$ cat src/rtl/riscv_pkg.sv
// Shared RV32I core widths, decoded control bundle layout and write-back select encodings.
package riscv_pkg;

  localparam int unsigned XLEN   = 32;
  localparam int unsigned RA_W   = 5;
  localparam int unsigned CTRL_W = 16;

  typedef enum logic [1:0] {
    WB_PC4 = 2'b00,
    WB_ALU = 2'b01,
    WB_MEM = 2'b10
  } wb_sel_e;

  // Opaque to ID/EX; the layout only matters to the ALU/branch/write-back consumers.
  typedef struct packed {
    logic [6:0] rsvd;
    logic [2:0] branch;
    wb_sel_e    wb_sel;
    logic [3:0] alu_op;
  } ctrl_t;

endpackage

$ cat src/rtl/id_ex_fwd_mux.sv
// Operand resolver: x0, MEM forward, WB forward, same-edge WB shadow, then register file data.
module id_ex_fwd_mux
  import riscv_pkg::*;
(
  input  logic [RA_W-1:0] rs,
  input  logic            mem_we,
  input  logic [RA_W-1:0] mem_rd,
  input  logic [XLEN-1:0] mem_data,
  input  logic            wb_we,
  input  logic [RA_W-1:0] wb_rd,
  input  logic [XLEN-1:0] wb_data,
  input  logic            sh_v,
  input  logic [XLEN-1:0] sh_d,
  input  logic [XLEN-1:0] rf_rdata,
  output logic [XLEN-1:0] op
);

  always_comb begin
    op = rf_rdata;
    if (rs == '0) begin
      op = '0;
    end else if (mem_we && (mem_rd == rs)) begin
      op = mem_data;
    end else if (wb_we && (wb_rd == rs)) begin
      op = wb_data;
    end else if (sh_v) begin
      op = sh_d;
    end
  end

endmodule

$ cat src/rtl/id_ex_stage.sv
// ID/EX pipeline register with operand forwarding, load-use bubble and valid/ready handshake.
// Optional ID_EX_PERF_EN adds saturating stall and bubble counters.
module id_ex_stage
  import riscv_pkg::*;
(
  input  logic              clk,
  input  logic              rst_n,
  input  logic              flush,
  input  logic              id_valid,
  output logic              id_ready,
  input  logic [XLEN-1:0]   id_pc,
  input  logic [RA_W-1:0]   id_rs1,
  input  logic [RA_W-1:0]   id_rs2,
  input  logic [RA_W-1:0]   id_rd,
  input  logic [XLEN-1:0]   id_imm,
  input  logic [CTRL_W-1:0] id_ctrl,
  input  logic              id_mem_re,
  input  logic              id_reg_we,
  output logic [RA_W-1:0]   rf_r1,
  output logic [RA_W-1:0]   rf_r2,
  input  logic [XLEN-1:0]   rf_rdata1,
  input  logic [XLEN-1:0]   rf_rdata2,
  input  logic              mem_we,
  input  logic [RA_W-1:0]   mem_rd,
  input  logic [XLEN-1:0]   mem_data,
  input  logic              wb_we,
  input  logic [RA_W-1:0]   wb_rd,
  input  logic [XLEN-1:0]   wb_data,
  output logic              ex_valid,
  input  logic              ex_ready,
  output logic [XLEN-1:0]   ex_pc,
  output logic [RA_W-1:0]   ex_rd,
  output logic [XLEN-1:0]   ex_imm,
  output logic [CTRL_W-1:0] ex_ctrl,
  output logic              ex_mem_re,
  output logic              ex_reg_we,
  output logic [XLEN-1:0]   ex_op1,
  output logic [XLEN-1:0]   ex_op2
`ifdef ID_EX_PERF_EN
  ,
  output logic [31:0]       perf_stall_cnt,
  output logic [31:0]       perf_bubble_cnt
`endif
);

  logic            ex_adv;
  logic            load_use;
  logic [RA_W-1:0] ex_rs1;
  logic [RA_W-1:0] ex_rs2;
  ctrl_t           ex_ctrl_q;
  logic            sh1_v;
  logic            sh2_v;
  logic [XLEN-1:0] sh1_d;
  logic [XLEN-1:0] sh2_d;

  assign ex_adv   = !ex_valid || ex_ready;
  assign load_use = ex_valid && ex_mem_re && (ex_rd != '0) &&
                    ((id_rs1 == ex_rd) || (id_rs2 == ex_rd));
  assign id_ready = ex_adv && !load_use && !flush;

  // While stalled the register file keeps re-reading the held sources so rf data stays current.
  assign rf_r1 = ex_adv ? id_rs1 : ex_rs1;
  assign rf_r2 = ex_adv ? id_rs2 : ex_rs2;

  assign ex_ctrl = ex_ctrl_q;

  always_ff @(posedge clk or negedge rst_n) begin
    if (!rst_n) begin
      ex_valid  <= 1'b0;
      ex_pc     <= '0;
      ex_rd     <= '0;
      ex_imm    <= '0;
      ex_ctrl_q <= '0;
      ex_mem_re <= 1'b0;
      ex_reg_we <= 1'b0;
      ex_rs1    <= '0;
      ex_rs2    <= '0;
    end else if (flush) begin
      ex_valid <= 1'b0;
    end else if (ex_adv) begin
      ex_valid  <= id_valid && id_ready;
      ex_pc     <= id_pc;
      ex_rd     <= id_rd;
      ex_imm    <= id_imm;
      ex_ctrl_q <= ctrl_t'(id_ctrl);
      ex_mem_re <= id_mem_re;
      ex_reg_we <= id_reg_we;
      ex_rs1    <= id_rs1;
      ex_rs2    <= id_rs2;
    end
  end

  // The register file returns pre-write data when read and write hit the same edge.
  always_ff @(posedge clk or negedge rst_n) begin
    if (!rst_n) begin
      sh1_v <= 1'b0;
      sh2_v <= 1'b0;
      sh1_d <= '0;
      sh2_d <= '0;
    end else begin
      sh1_v <= wb_we && (wb_rd != '0) && (wb_rd == rf_r1);
      sh2_v <= wb_we && (wb_rd != '0) && (wb_rd == rf_r2);
      sh1_d <= wb_data;
      sh2_d <= wb_data;
    end
  end

  id_ex_fwd_mux u_fwd1 (
    .rs       (ex_rs1),
    .mem_we   (mem_we),
    .mem_rd   (mem_rd),
    .mem_data (mem_data),
    .wb_we    (wb_we),
    .wb_rd    (wb_rd),
    .wb_data  (wb_data),
    .sh_v     (sh1_v),
    .sh_d     (sh1_d),
    .rf_rdata (rf_rdata1),
    .op       (ex_op1)
  );

  id_ex_fwd_mux u_fwd2 (
    .rs       (ex_rs2),
    .mem_we   (mem_we),
    .mem_rd   (mem_rd),
    .mem_data (mem_data),
    .wb_we    (wb_we),
    .wb_rd    (wb_rd),
    .wb_data  (wb_data),
    .sh_v     (sh2_v),
    .sh_d     (sh2_d),
    .rf_rdata (rf_rdata2),
    .op       (ex_op2)
  );

`ifdef ID_EX_PERF_EN
  always_ff @(posedge clk or negedge rst_n) begin
    if (!rst_n) begin
      perf_stall_cnt  <= '0;
      perf_bubble_cnt <= '0;
    end else begin
      if (id_valid && !id_ready && !flush && (perf_stall_cnt != '1)) begin
        perf_stall_cnt <= perf_stall_cnt + 32'd1;
      end
      if (id_valid && ex_adv && load_use && !flush && (perf_bubble_cnt != '1)) begin
        perf_bubble_cnt <= perf_bubble_cnt + 32'd1;
      end
    end
  end
`endif

endmodule

$ cat config.mk
export PLATFORM = ihp-sg13g2
export DESIGN_NAME = id_ex_stage
export DESIGN_NICKNAME = d
export VERILOG_FILES = /design/src/rtl/riscv_pkg.sv /design/src/rtl/id_ex_fwd_mux.sv /design/src/rtl/id_ex_stage.sv
export SDC_FILE = /design/constraint.sdc
export NUM_CORES = 1
export LEC_CHECK = 0
export BUFFER_PORTS_ARGS = -buffer_cell sg13g2_buf_1
export CAP_MARGIN = 5
export CORE_MARGIN = 18
export CORE_UTILIZATION = 35
export DETAILED_ROUTE_END_ITERATION = 10
export PLACE_DENSITY = 0.73
export SYNTH_ARGS = -nofsm -noshare
export SYNTH_HDL_FRONTEND = slang
export SYNTH_HIERARCHICAL = 1
export SYNTH_SLANG_ARGS = --single-unit
$ cat constraint.sdc
create_clock -name clk -period 1.02 [get_ports clk]
set_clock_uncertainty 0.1 [all_clocks]
set_input_delay 0 -clock clk [delete_from_list [all_inputs] [get_ports clk]]
set_output_delay 0 -clock clk [all_outputs]
set_load 0.02 [all_outputs]
---- Yosys cells after proc, flatten, opt, wreduce, memory -nomap -nowiden ----
Cells that the tools add are included.
cells by class
  equality and inequality tests ........... 8
  mux-type cells .......................... 12
  bitwise operators ....................... 1
  reduce and logical (&&, ||, !) cells .... 24
operator list
  operator             number
  32-bit two-way mux   8
  5-bit equality test  8
  1-bit logical AND    13
  5-bit zero test      2
  5-bit two-way mux    2
  5-bit nonzero test   2
  1-bit zero test      3
  1-bit logical OR     2
  1-bit two-way mux    2
  2-bit AND reduction  1
  2-bit nonzero test   1
  1-bit NOT            1
storage, ports and cells
  register bits after elaboration ......... 132
  input bits .............................. 242
  output and inout bits ................... 163
  logic and storage cells ................. 60

---- Longest topological paths before layout ----
Gate-level depths: netlist of run 1.
  depth after elaboration ................. 9
  mapped depth ............................ 7
  depth with buffers taken out ............ 5

---- Hierarchy ----
Netlist of run 1, hierarchy kept.
by module, submodules not included
  module         instances  cells an instance  area an instance (um^2)  sequential area each (um^2)
  id_ex_stage    1          291                9075.6                   6466.5
  id_ex_fwd_mux  2          273                2610.9                   0.0

---- Worst setup path after synthesis of run 1 ----
OpenSTA, ideal clock, no wires.
  path type ............................... flip-flop to flip-flop
  start point ............................. reg ex_valid
  end point ............................... reg sh1_v
  setup time .............................. 0.130 ns
  arrival ................................. 0.910 ns
  data required time ...................... 0.790 ns
  path slack .............................. -0.120 ns
  cell stages (with the launch flop) ...... 7
  buffers on the path ..................... 1
  period minus slack after synthesis ...... 1.140 ns
  path through ............................ dfrbpq_1 > nand2b_2 > buf_8 > mux2_2 > xnor2_1 > nand4_1 > nor3_1
on the way
  cells in the longest elaborated chain, start to end .. 5
ends and longest elaborated chain
  element                 RTL line            source
  start, declared         id_ex_stage.sv:29   output logic ex_valid,
  start signal, assigned  id_ex_stage.sv:81   ex_valid <= id_valid && id_ready;
  1-bit zero test         id_ex_stage.sv:56   assign ex_adv = !ex_valid || ex_ready;
  1-bit logical OR        id_ex_stage.sv:56
  5-bit two-way mux       -
  named net rf_r1[4]      id_ex_stage.sv:19   output logic [RA_W-1:0] rf_r1,
  5-bit equality test     id_ex_stage.sv:101  sh1_v <= wb_we && (wb_rd != '0) && (wb_rd == rf_r1);
  1-bit logical AND       id_ex_stage.sv:101
  end signal, assigned    id_ex_stage.sv:101
  end, declared           id_ex_stage.sv:51   logic sh1_v;
The timed path passes the listed nets, and every way through them passes these cells.
A chain may end at the register's enable or synchronous reset.

---- Worst setup path in the final report of run 1 ----
  start point ............................. reg ex_rs1[3]
  end point ............................... out ex_op1[3]
on the way
  cells in the longest elaborated chain, start to end .. 5
  elaborated cells on any way between the ends .. 8
  classes of those cells .................. eq/ne: 2; mux: 3; reduce/logical: 3
ends and longest elaborated chain
  element                 RTL line             source
  start, declared         id_ex_stage.sv:48    logic [RA_W-1:0] ex_rs1;
  start signal, assigned  id_ex_stage.sv:88    ex_rs1 <= id_rs1;
  5-bit equality test     id_ex_fwd_mux.sv:24  end else if (wb_we && (wb_rd == rs)) begin
  1-bit logical AND       id_ex_fwd_mux.sv:24
  32-bit two-way mux      id_ex_fwd_mux.sv:24
  32-bit two-way mux      id_ex_fwd_mux.sv:22  end else if (mem_we && (mem_rd == rs)) begin
  32-bit two-way mux *    id_ex_fwd_mux.sv:20  if (rs == '0) begin
  end, declared           id_ex_stage.sv:37    output logic [XLEN-1:0] ex_op1,
Mark *: on every way between the ends. The rest lies on a longest branch, timed or not.

==> results of run 1 <==
==> final timing paths <==
| check | to | slack [ps] |
|---|---|---|
| worst max register to register | sh2_v | -260 |
| max in group asynchronous | ex_pc[22] | 170 |
| min in group asynchronous | sh2_d[26] | 300 |
| worst max-delay path | ex_op1[3] | -760 |
| worst min-delay path | sh2_d[24] | 30 |
| worst min register to register | ex_pc[24] | 220 |
==> power by group through the flow <==
| stage | sequential (µW) | combinational [µW] | clock, µW |
|---|---|---|---|
| after global routing | 7840 | 5210 | 7170 |
| after global placement | 7760 | 3110 | 0 |
| final | 7820 | 4990 | 6890 |
| after CTS | 7740 | 4380 | 6700 |
| after floorplan | 7980 | 1480 | 0 |
| after detailed placement | 7760 | 3180 | 0 |
==> registers in the layout, indices dropped and copies added, names as in the netlist, 5 cells and up <==
signal,flops
ex_ctrl,16
ex_pc,32
ex_imm,32
ex_rs2,5
ex_rd,5
sh2_d,32
ex_rs1,5
==> layout make-up <==
| class | instances | area (µm²) | area share [%] |
|---|---|---|---|
| clock buffer | 49 | 1500 | 5.51 |
| clock inverter | 4 | 21.8 | 0.0797 |
| inverter | 1 | 5.44 | 0.0199 |
| multi-input combinational | 630 | 7540 | 27.6 |
| sequential | 132 | 6490 | 23.8 |
| timing repair buffer | 829 | 11700 | 43.0 |
==> metal layers <==
layer	vias up	wire length (µm)
Metal1	4687	-
Metal2	5135	31400
Metal3	723	25700
Metal4	4	6280
Metal5	-	11
==> what timing repair did <==
| item | CTS | global route |
|---|---|---|
| pin swaps | 128 | 61 |
| setup endpoints to repair | 147 | 164 |
| hold endpoints to repair | 163 | 9 |
| setup buffers | 28 | 40 |
| gates resized for setup | 253 | 100 |
| hold buffers | 141 | 9 |
==> placed cells by master (no fill, tap or decap) <==
cell             n
nor4_2           3
nor2_1           2
a21oi_1          1
a21oi_2         64
nand3_1         65
nor3_2           4
buf_1          418
buf_2           46
nor4_1           2
o21ai_1        131
buf_16          63
buf_4           28
dfrbpq_2        14
a22oi_1          1
nor2b_1          2
dfrbpq_1       118
dlygate4sd3_1  150
and2_1           4
or4_1            1
nand2_1         48
mux2_1          96
mux2_2          11
xnor2_1         20
buf_8          173
nor2b_2          1
or3_1           64
nand2_2         20
xor2_1          20
nand2b_1        65
inv_1            5
nand2b_2         1
nand4_1          4
==> critical path, stage by stage (launching register included) <==
cell and delay (ps):
dfrbpq_2 220, xnor2_1 110, nand4_1 150, buf_2 130, buf_16 100, buf_16 80, buf_16 70, buf_8 70
o21ai_1 80, nand3_1 110, a21oi_2 100, buf_8 90
==> cell families (layout without fill, tap and decap cells) <==
group	after synthesis	after routing	synth area share, %
xor gates and xnor gates	40	40	4.06
AOI/OAI and AO/OA	197	197	12.5
buffers and inverters	75	883	5.27
DFF	132	132	45.2
muxes	107	107	13.7
and+or+nand+nor	286	286	19.2
==> metrics by stage <==
step	cells	total power, µW	setup TNS, ps	hold slack (ps)	setup slack (ps)
after global routing	1645	20200	-69840	1.51	-861
final	1645	19700	-60600	25.8	-757
after floorplan	837	9460	-500	-67.8	-72.7
after detailed placement	1385	10900	-24370	13.2	-424
after global placement	1384	10900	-19540	15.1	-286
after CTS	1605	18800	-50640	13.8	-697
==> metrics.md, run 1 <==
| Metric | Value |
|---|---|
| Critical Setup Path Class | flop to output pin |
| DRC Markers | 0 |
| Wire length per cell | just under 40 µm |
| Ys Warns | 5 |
| # diodes | 0 |
| Placed cell areas | approximately 20000 µm² |
| Seq pwr share | between 30% and 40% |
| Global Route Metal2 Usage | 32.9% |
| Crit path time final | about 1800 ps |
| # IOs | 405 |
| Clock Path Buffers | 3 |
| Clk network pwr share | 35.0% |
| CORE AREA | 40400 µm² |
| Max-slew headroom | between 80% and 90% |
| Post-synth cell types | 26 |
| Max cap viols | 0 |
| Vias per Instance | about 6.4 |
| Worst hold path depth | 2 |
| Yosys top cell area share | between 40% and 50% |
| Final Cycle Share | 174% |
| Final WL | about 63 mm |
| Reg2reg path depth | 7 |
| Crit start category | flop |
| Worst hold path type | primary input to flop |
| Number of global-route vias before repair | about 10000 |
| PnR worst setup slack | -757 ps |
| CTS H-Tree Depth | 5 |
| Failing checks | max-fanout violations, negative setup slack |
| Seq/Total Area, Yosys | a little under half |
| Fillcell total | approximately 1600 |
| Pins Over Slew Limit | 0 |
| Design Area, Final | roughly 27000 µm² |
| Initial DRT Pass Iterations | 6 |
| Post-synthesis cell count | 837 |
| CTS root buffer | buf_8 |
| GR peak layer | Metal2 |
| Max-fanout violation count | 1 |
| Combinational power share | between 20% and 30% |
| Setup crit end kind | output pin |
| Initial antenna violation count | 0 |
| Top cells by area, synth | dfrbpq_1 45%, mux2_1 12%, o21ai_1 8.3% |
| Overflow after GRT | 0 |
| Netlist area before placement | between 10000 and 15000 µm² |
| Unrepaired setup endpoints after global routing | yes |
| Initial core utilization | approximately 35% |
| Total Nets Final | approximately 1900 |
| Cell taking the most area after synthesis | dfrbpq_1 |
| Switch share | 24.0% |
| Peak supply drop | ~0.012 V |
| Initial DRC Count | roughly 880 |
| GRT Total Usage | a little over an eighth |
| Chip height | about 240 µm |
| Worst-Skew Late Latency | 370 ps |
| Leak | about 1.2 µW |
| Pwr Density | 721 nW/µm² |
| Routed vias | between 10000 and 15000 |
| Final ANT Viol Nets | 0 |
| Global-route wire length before repair | 84.0 mm |
| Status | finished, violations left |
| Clock-pin slew on the worst setup and hold paths | 30 ps |
| Pin count of the biggest net entering global routing | 17 |
| FP Rows | 53 |
| Number of clock sinks | ~130 |
| GR Layer Usage Metal4 | 1.96% |
| Net Count, Synth | roughly 1100 |
| #FFs+latches synth | 132 |
| R2R Path Start | ex_rs2[2] |
| Die Wd | between 200 and 250 µm |
| Hpwl dp | roughly 38 mm |
| Syn_area_per_cell | 17.1 µm² |
| Min-delay src | wb_data[24] |
| Main synth FF type | dfrbpq_1 |
| Cell-internal power | between 10000 and 15000 µW |
| Placer Congestion | approximately 0.65 |
| F_max | 563 MHz |
| Critical path peak fanout | 7 |
| Most instantiated cells after synthesis | 132 x dfrbpq_1, 131 x o21ai_1, 97 x mux2_1 |
| Synth-to-Final Area Change | 91.0% |
| Final Util | between 60% and 70% |
| Switching pwr | roughly 4700 µW |
| Die ar. | ~57000 µm² |
| Share of cells above drive strength 1 | a little over a quarter |
| Arrival @ worst endpoint | ~1700 ps |
| Final Hold Viols | 0 |
| Most frequent cell after synthesis | dfrbpq_1 |
| Worst slew pin tran | approximately 300 ps |
| Port Buffers | 404 |
| N_taps | 0 |
| CTS tree | done |
| Data required, critical path | between 900 and 1000 ps |
| Final setup fails | roughly 170 |
| TritonCTS Buffers | 49 |
| Crit path from | ex_rs1[3] |
| Metal3 usage | 19.5% |
No activity file was read; power rests on OpenSTA's default activity.
==> inputs of run 2 (changes only) <==
Settings changed: CELL_PAD_IN_SITES_DETAIL_PLACEMENT set to 1, CELL_PAD_IN_SITES_GLOBAL_PLACEMENT set to 1, CORE_UTILIZATION 35 to 34, PLACE_DENSITY 0.73 to 0.88.
==> run 2 against run 1 <==
The run ends with negative hold slack, max-fanout violations, negative setup slack unresolved; critical endpoint is now ex_op1[19]; utilization decreased by 2.1 points; global-route usage increased by 3.0 points; combinational power increased by 4.6%; clock power increased by 3.6%; critical path depth decreased by 1; largest power group unchanged; worst hold slack got worse by 43 ps; clock-buffer cell count increased by 1; total power increased by 2.7%; first-iteration DRC count increased by 32%; worst setup slack got worse by 110 ps; flip-flop and latch count unchanged.
==> metrics.md, run 2 (same netlist as run 1, synthesis figures left out) <==
| Metric | Value |
|---|---|
| Final hold slack | -17.2 ps (-43.0 ps) |
| Critical path's most frequent cell | buf_8 |
| Port Buffers | 404 (unchanged) |
| Hold EP | sh1_v |
| Hpwl dp | 44.0 mm (+17%) |
| CTS root buffer | buf_8 |
| Failing checks | negative hold slack, max-fanout violations, negative setup slack |
| Critical path peak fanout | 8 (+1) |
| Design Area, Final | 27300 µm² (about the same) |
| Setup crit end kind | output pin |
| Pwr Density | 740 nW/µm² (+2.6%) |
| Initial core utilization | 34.3% (-1.1 points) |
| Min-delay src | wb_rd[0] |
| Crit-path max cell delay | 200 ps (-20 ps) |
| Crit path max-delay cell type | dfrbpq_2 |
| Max-slew headroom | 87.9% (about the same) |
| R2r endpoint | sh2_v |
| Synth-to-Final Area Change | 91.2% (about the same) |
| Overflow after GRT | 0 (unchanged) |
| Critical Setup Path Class | flop to output pin |
| Clock-pin slew on the worst setup and hold paths | 30 ps (about the same) |
| Crit path time final | 1890 ps (+114 ps) |
| Unrepaired setup endpoints after global routing | yes |
| Cell family with most CP delay | buffers and inverters |
| Metal4 WL | 8.68 mm (+38%) |
| Placer Congestion | 0.641 (-0.99%) |
| Number of global-route vias before repair | 10706 (+7.3%) |
| R2R Path Start | ex_valid |
| Worst slew pin tran | 304 ps (-0.641 ps) |
| Final setup fails | 175 (+1.7%) |
| Final WL | 80.0 mm (+26%) |
| Arrival @ worst endpoint | 1790 ps (+110 ps) |
| Max cap viols | 0 (unchanged) |
| Commonest non-fill, non-tap cells in the layout | 436 x buf_1, 174 x buf_8, 140 x dlygate4sd3_1 |
| Vias per Instance | 6.78 (+5.7%) |
| Peak supply drop | 0.0233 V (+88%) |
| Final Cycle Share | 185% (+11 points) |
| CTS Hold Bufs | 140 (-0.71%) |
| Clock Path Buffers | 3 (unchanged) |
| Final ANT Viol Nets | 0 (unchanged) |
| Leak | 1.04 µW (-14%) |
| Crit start category | flop |
| Crit path buffers/inverters | 5 (-1) |
| Placed cell areas | 20000 µm² (+1.4%) |
| Worst hold path type | primary input to flop |
| CORE AREA | 41700 µm² (+3.3%) |
| Chip height | 241 µm (+1.2%) |
| Routed vias | 11248 (+6.6%) |
| Max-fanout violation count | 1 (unchanged) |
| TritonCTS Buffers | 49 (unchanged) |
| F_max | 529 MHz (-6.0%) |
| DRC Markers | 0 (unchanged) |
| Reg2reg path depth | 7 (unchanged) |
| # diodes | 0 (unchanged) |
| CTS H-Tree Depth | 5 (unchanged) |
| Total Nets Final | 1898 (+0.69%) |
| Setup tns final | -75810 ps (-15220 ps) |
| FP Rows | 54 (+1.9%) |
| Initial antenna violation count | 0 (unchanged) |
| WL Metal3 | 30.7 mm (+19%) |
| Number of clock sinks | 132 (unchanged) |
| CP Depth | 10 (-1) |
| Worst hold path depth | 5 (+3) |
| PnR worst setup slack | -871 ps (-114 ps) |
| Pin count of the biggest net entering global routing | 17 (unchanged) |
| Status | finished, violations left |
| Pins Over Slew Limit | 0 (unchanged) |
| Initial DRC Count | 1162 (+32%) |
| GRT Total Usage | 16.2% (+3.0 points) |
| Crit path cell chain | xnor2_1 -> nand4_1 -> buf_8 -> buf_4 -> buf_8 -> buf_16 -> o21ai_1 -> nand3_1 -> a21oi_2 -> buf_8 |
| Die Wd | 241 µm (+1.2%) |
| Final Hold Viols | 1 (+1) |
| R2r setup slk | -440 ps (-180 ps) |
| Worst-Skew Late Latency | 370 ps (about the same) |
| Data required, critical path | 920 ps (about the same) |
| Wire length per cell | 48.2 µm (+25%) |
| Largest regs | ex_imm: 32 flops, ex_pc: 32 flops, sh2_d: 32 flops |
| Share of cells above drive strength 1 | 26.9% (+0.93 points) |
| Initial DRT Pass Iterations | 4 (-2) |
| Global-route wire length before repair | 101 mm (+20%) |
| Most common cell after layout, fill and taps aside | buf_1 |
| Setup WS pre-CTS | -353 ps (+71.2 ps) |
| Metal2 WL | 40.6 mm (+29%) |
| Die ar. | 58100 µm² (+2.5%) |
| # IOs | 405 (unchanged) |
| CTS tree | done |
| N_taps | 0 (unchanged) |
==> run 2: how the worst max path moves through the flow <==
stage	end	slack, ps	from
global route	ex_op1[19]	-950	ex_rs1[0]
global placement	ex_op2[18]	-290	ex_rs2[3]
floorplan	sh1_v	-70	ex_valid
detailed placement	ex_op2[18]	-350	wb_rd[0]
CTS	ex_op2[18]	-680	ex_rs2[0]
finish	ex_op1[19]	-870	ex_rs1[0]
==> run 2: timing repair <==
| action | CTS | global route |
|---|---|---|
| resized for setup | 228 | 138 |
| setup endpoints to repair | 173 | 173 |
| pin swaps | 121 | 74 |
| hold endpoints to repair | 146 | 1 |
| setup buffers | 26 | 48 |
==> run 2: routing by layer <==
layer	up-vias	part of all wire [%]	GRT usage, %
Metal5	-	0.024	0
Metal4	4	11	2.36
Metal3	802	38	22.3
Metal2	5724	51	42.4
Metal1	4718	-	-
==> run 2: area by class of cell <==
type | instances | area [µm²]
Sequential cell | 132 | 6490
Clock buffer | 50 | 1510
Clock inverter | 4 | 21.8
Inverter | 1 | 7.26
Timing Repair Buffer | 842 | 11700
Multi-Input combinational cell | 630 | 7570
Fill cell | 2546 | 14400
==> run 2: tightest hold or removal path, stage by stage <==
cell     delay (ps)
buf_1           130
buf_1           110
xnor2_1          70
nand4_1          50
nor3_2           40
==> run 2: metrics by stage <==
stage / instances / utilization (%) / total power (µW)
after CTS: 1622 / 61.9 / 19000
after global placement: 1401 / 47.8 / 10900
after global routing: 1659 / 65.5 / 20700
after floorplan: 837 / - / 9460
after detailed placement: 1403 / 47.8 / 11100
final: 1659 / 65.5 / 20200
==> run 2: where the power goes <==
group,internal (µW),switching [µW]
Combinational,2770,2450
Sequential,7520,347
Clock,4680,2460
==> inputs of run 3 (changes only) <==
Settings changed: ABC_AREA set to 1, BUFFER_PORTS_ARGS -buffer_cell sg13g2_buf_1 to -buffer_cell sg13g2_buf_2, PLACE_DENSITY 0.88 to 0.89.
==> run 3 against run 2 <==
The flow finishes with violations (max-fanout violations, negative setup slack); synthesized cell count increased by 24%; flip-flop and latch count unchanged; sequential power increased by 0.8%; cell count increased by 11%; combinational power increased by 16%; utilization increased by 0.87 points; first-iteration DRC count increased by 11%; clock-buffer cell count unchanged; routed wire length increased by 4.8%; critical path depth increased by 3; global-route usage decreased by 0.19 points; die area increased by 4.8%.
==> metrics.md, run 3 <==
| Metric | Value |
|---|---|
| FP Rows | 55 (+1.9%) |
| Largest regs | ex_imm: 32 flops, ex_pc: 32 flops, sh2_d: 32 flops |
| Data required, critical path | 920 ps (about the same) |
| Final ANT Viol Nets | 0 (unchanged) |
| Crit-path max cell delay | 210 ps (about the same) |
| Chip height | 247 µm (+2.4%) |
| Initial antenna violation count | 0 (unchanged) |
| Seq/Total Area, Yosys | 42.8% (-2.4 points) |
| Reg2reg path depth | 10 (+3) |
| Status | finished, violations left |
| GRT Total Usage | 16.0% (-0.19 points) |
| Max cap viols | 0 (unchanged) |
| Worst hold path type | primary input to flop |
| Clock-pin slew on the worst setup and hold paths | 30 ps (about the same) |
| Routed vias | 11882 (+5.6%) |
| Unrepaired setup endpoints after global routing | yes |
| Final hold slack | 21.2 ps (+38.3 ps) |
| Main synth FF type | dfrbpq_1 |
| Crit path from | ex_rs2[3] |
| Commonest non-fill, non-tap cells in the layout | 375 x buf_2, 188 x buf_8, 140 x dlygate4sd3_1 |
| Min-delay src | wb_data[1] |
| Setup crit end kind | output pin |
| Metal2 WL | 41.8 mm (+2.9%) |
| Die Wd | 247 µm (+2.4%) |
| Global-route wire length before repair | 106 mm (+5.2%) |
| Setup tns final | -66820 ps (+9000 ps) |
| Worst slew pin tran | 268 ps (-36.0 ps) |
| Number of clock sinks | 132 (unchanged) |
| Placed cell areas | 20800 µm² (+4.2%) |
| Port Buffers | 404 (unchanged) |
| Final Cycle Share | 175% (-10 points) |
| Failing checks | max-fanout violations, negative setup slack |
| Cell taking the most area after synthesis | dfrbpq_1 |
| PnR worst setup slack | -765 ps (+106 ps) |
| # IOs | 405 (unchanged) |
| Max-fanout violation count | 1 (unchanged) |
| Switch share | 26.1% (+0.086 points) |
| Most common cell after layout, fill and taps aside | buf_2 |
| Initial DRT Pass Iterations | 5 (+1) |
| Pwr Density | 725 nW/µm² (-2.0%) |
| Die ar. | 60900 µm² (+4.8%) |
| Netlist area before placement | 15100 µm² (+5.7%) |
| CORE AREA | 43700 µm² (+4.7%) |
| TritonCTS Buffers | 49 (unchanged) |
| Number of global-route vias before repair | 11633 (+8.7%) |
| Max-slew headroom | 89.3% (+1.4 points) |
| Final WL | 83.8 mm (+4.8%) |
| Initial core utilization | 34.6% (+0.31 points) |
| Design Area, Final | 29000 µm² (+6.1%) |
| Cell-internal power | 15500 µW (+3.8%) |
| Ys Warns | 5 (unchanged) |
| Post-synthesis cell count | 1036 (+24%) |
| Vias per Instance | 6.43 (-5.1%) |
| Critical path peak fanout | 3 (-5) |
| Top cells by area, synth | dfrbpq_1 43%, mux2_1 10%, nand2b_1 7.9% |
| Crit path buffers/inverters | 5 (unchanged) |
| R2R Path Start | ex_valid |
| CP Depth | 13 (+3) |
| CTS tree | done |
| Metal4 WL | 7.02 mm (-19%) |
| Post-synth cell types | 22 (-15%) |
| Crit path time final | 1780 ps (-106 ps) |
| Crit path cell chain | inv_4 -> nor2_2 -> nor2_2 -> nand2_2 -> nor2_2 -> buf_8 -> nand2_2 -> buf_2 -> buf_8 -> nand2b_1 -> nor2b_2 -> nor2b_2 -> buf_8 |
| Worst-Skew Late Latency | 370 ps (about the same) |
| CTS H-Tree Depth | 5 (unchanged) |
| Seq pwr share | 37.7% (-1.2 points) |
| Crit start category | flop |
| Syn_area_per_cell | 14.6 µm² (-15%) |
| Most frequent cell after synthesis | dfrbpq_1 |
| Share of cells above drive strength 1 | 47.5% (+21 points) |
| Combinational power share | 28.8% (+3.0 points) |
| Yosys top cell area share | 42.8% (-2.4 points) |
| Switching pwr | 5480 µW (+4.3%) |
| # diodes | 0 (unchanged) |
| Leak | 1.07 µW (+3.3%) |
| Final Hold Viols | 0 (-1) |
| Hpwl dp | 47.4 mm (+7.7%) |
| Worst hold path depth | 2 (-3) |
| Initial DRC Count | 1286 (+11%) |
| Pin count of the biggest net entering global routing | 17 (unchanged) |
| Synth-to-Final Area Change | 92.0% |
| Pins Over Slew Limit | 0 (unchanged) |
| Overflow after GRT | 0 (unchanged) |
| Clk network pwr share | 33.5% (-1.8 points) |
| Placer Congestion | 0.653 (+2.0%) |
| Net Count, Synth | 1278 (+18%) |
| Cell family with most CP delay | simple AND/OR/NAND/NOR gates |
| Crit path max-delay cell type | dfrbpq_2 |
| Peak supply drop | 0.0219 V (-6.1%) |
| F_max | 560 MHz (+5.9%) |
| WL Metal3 | 35.0 mm (+14%) |
| Arrival @ worst endpoint | 1680 ps (-110 ps) |
| Total Nets Final | 2086 (+9.9%) |
| Critical Setup Path Class | flop to output pin |
| DRC Markers | 0 (unchanged) |
| CTS root buffer | buf_8 |
| Wire length per cell | 45.4 µm (-5.9%) |
| Final setup fails | 175 (unchanged) |
| N_taps | 0 (unchanged) |
| Most instantiated cells after synthesis | 132 x dfrbpq_1, 131 x nand2b_1, 130 x nor2b_1 |
| #FFs+latches synth | 132 (unchanged) |
| Clock Path Buffers | 3 (unchanged) |
[run 3: power groups by stage]
stage	Combinational, µW	Sequential [µW]	Clock, µW
detailed placement	3830	7830	0
global route	6280	7950	7230
floorplan	1670	8010	0
global placement	3690	7810	0
finish	6050	7930	7040
CTS	5240	7820	6740
[run 3: cell families after synthesis]
group	Yosys count	share of synthesized area, %
muxes	87	10.4
buffers and inverters	157	7.48
and+or+nand+nor	476	27.2
xor gates and xnor gates	29	2.79
AOI/OAI and AO/OA	155	9.31
DFF	132	42.8
[run 3: layout make-up]
cell class	instances	area, µm²
fillers	2707	14700
repair buffers	822	12100
multi-input cells	747	8340
flip-flops and latches	132	6490
clock buffers	50	1510
inverters	92	564
clock inverters	4	21.8
[run 3: metrics by stage]
step	total power, µW	cells	utilization, %	setup slack, ps
after global placement	11500	1582	47.6	-397
after global routing	21500	1847	66.4	-865
after detailed placement	11700	1582	47.6	-394
after CTS	19800	1816	63.3	-612
final	21000	1847	66.4	-765
after floorplan	9670	1036	-	-117
[run 3: routing by layer]
metal	global-route usage, %	share of wire (%)
Metal2	39.8	50
Metal3	24.2	42
Metal4	1.81	8.4
Metal5	0	0
[run 3: final timing paths]
path / to / slack, ps
max in group asynchronous: ex_imm[8] / 80
max reg2reg: sh2_v / -340
min: sh2_d[1] / 20
max: ex_op2[21] / -760
min reg2reg: ex_ctrl[12] / 230
min in group asynchronous: ex_imm[12] / 190
[run 3: worst reg2reg max path, stage delays in order (launching register included)]
cell and delay [ps]:
dfrbpq_2 190, nand2_2 80, buf_8 120, buf_2 90, buf_8 80, nor2_2 70
a21oi_2 50, buf_2 110, xnor2_1 130, nand3_1 110, nor2_1 100
[run 3: repair_timing]
item,4_1_cts,5_1_grt
pin swaps,32,34
hold buffers,140,0
endpoints found under the hold margin,142,0
setup endpoints to repair,157,173
cloned,0,0
setup buffers,44,39
gates resized for setup,315,150
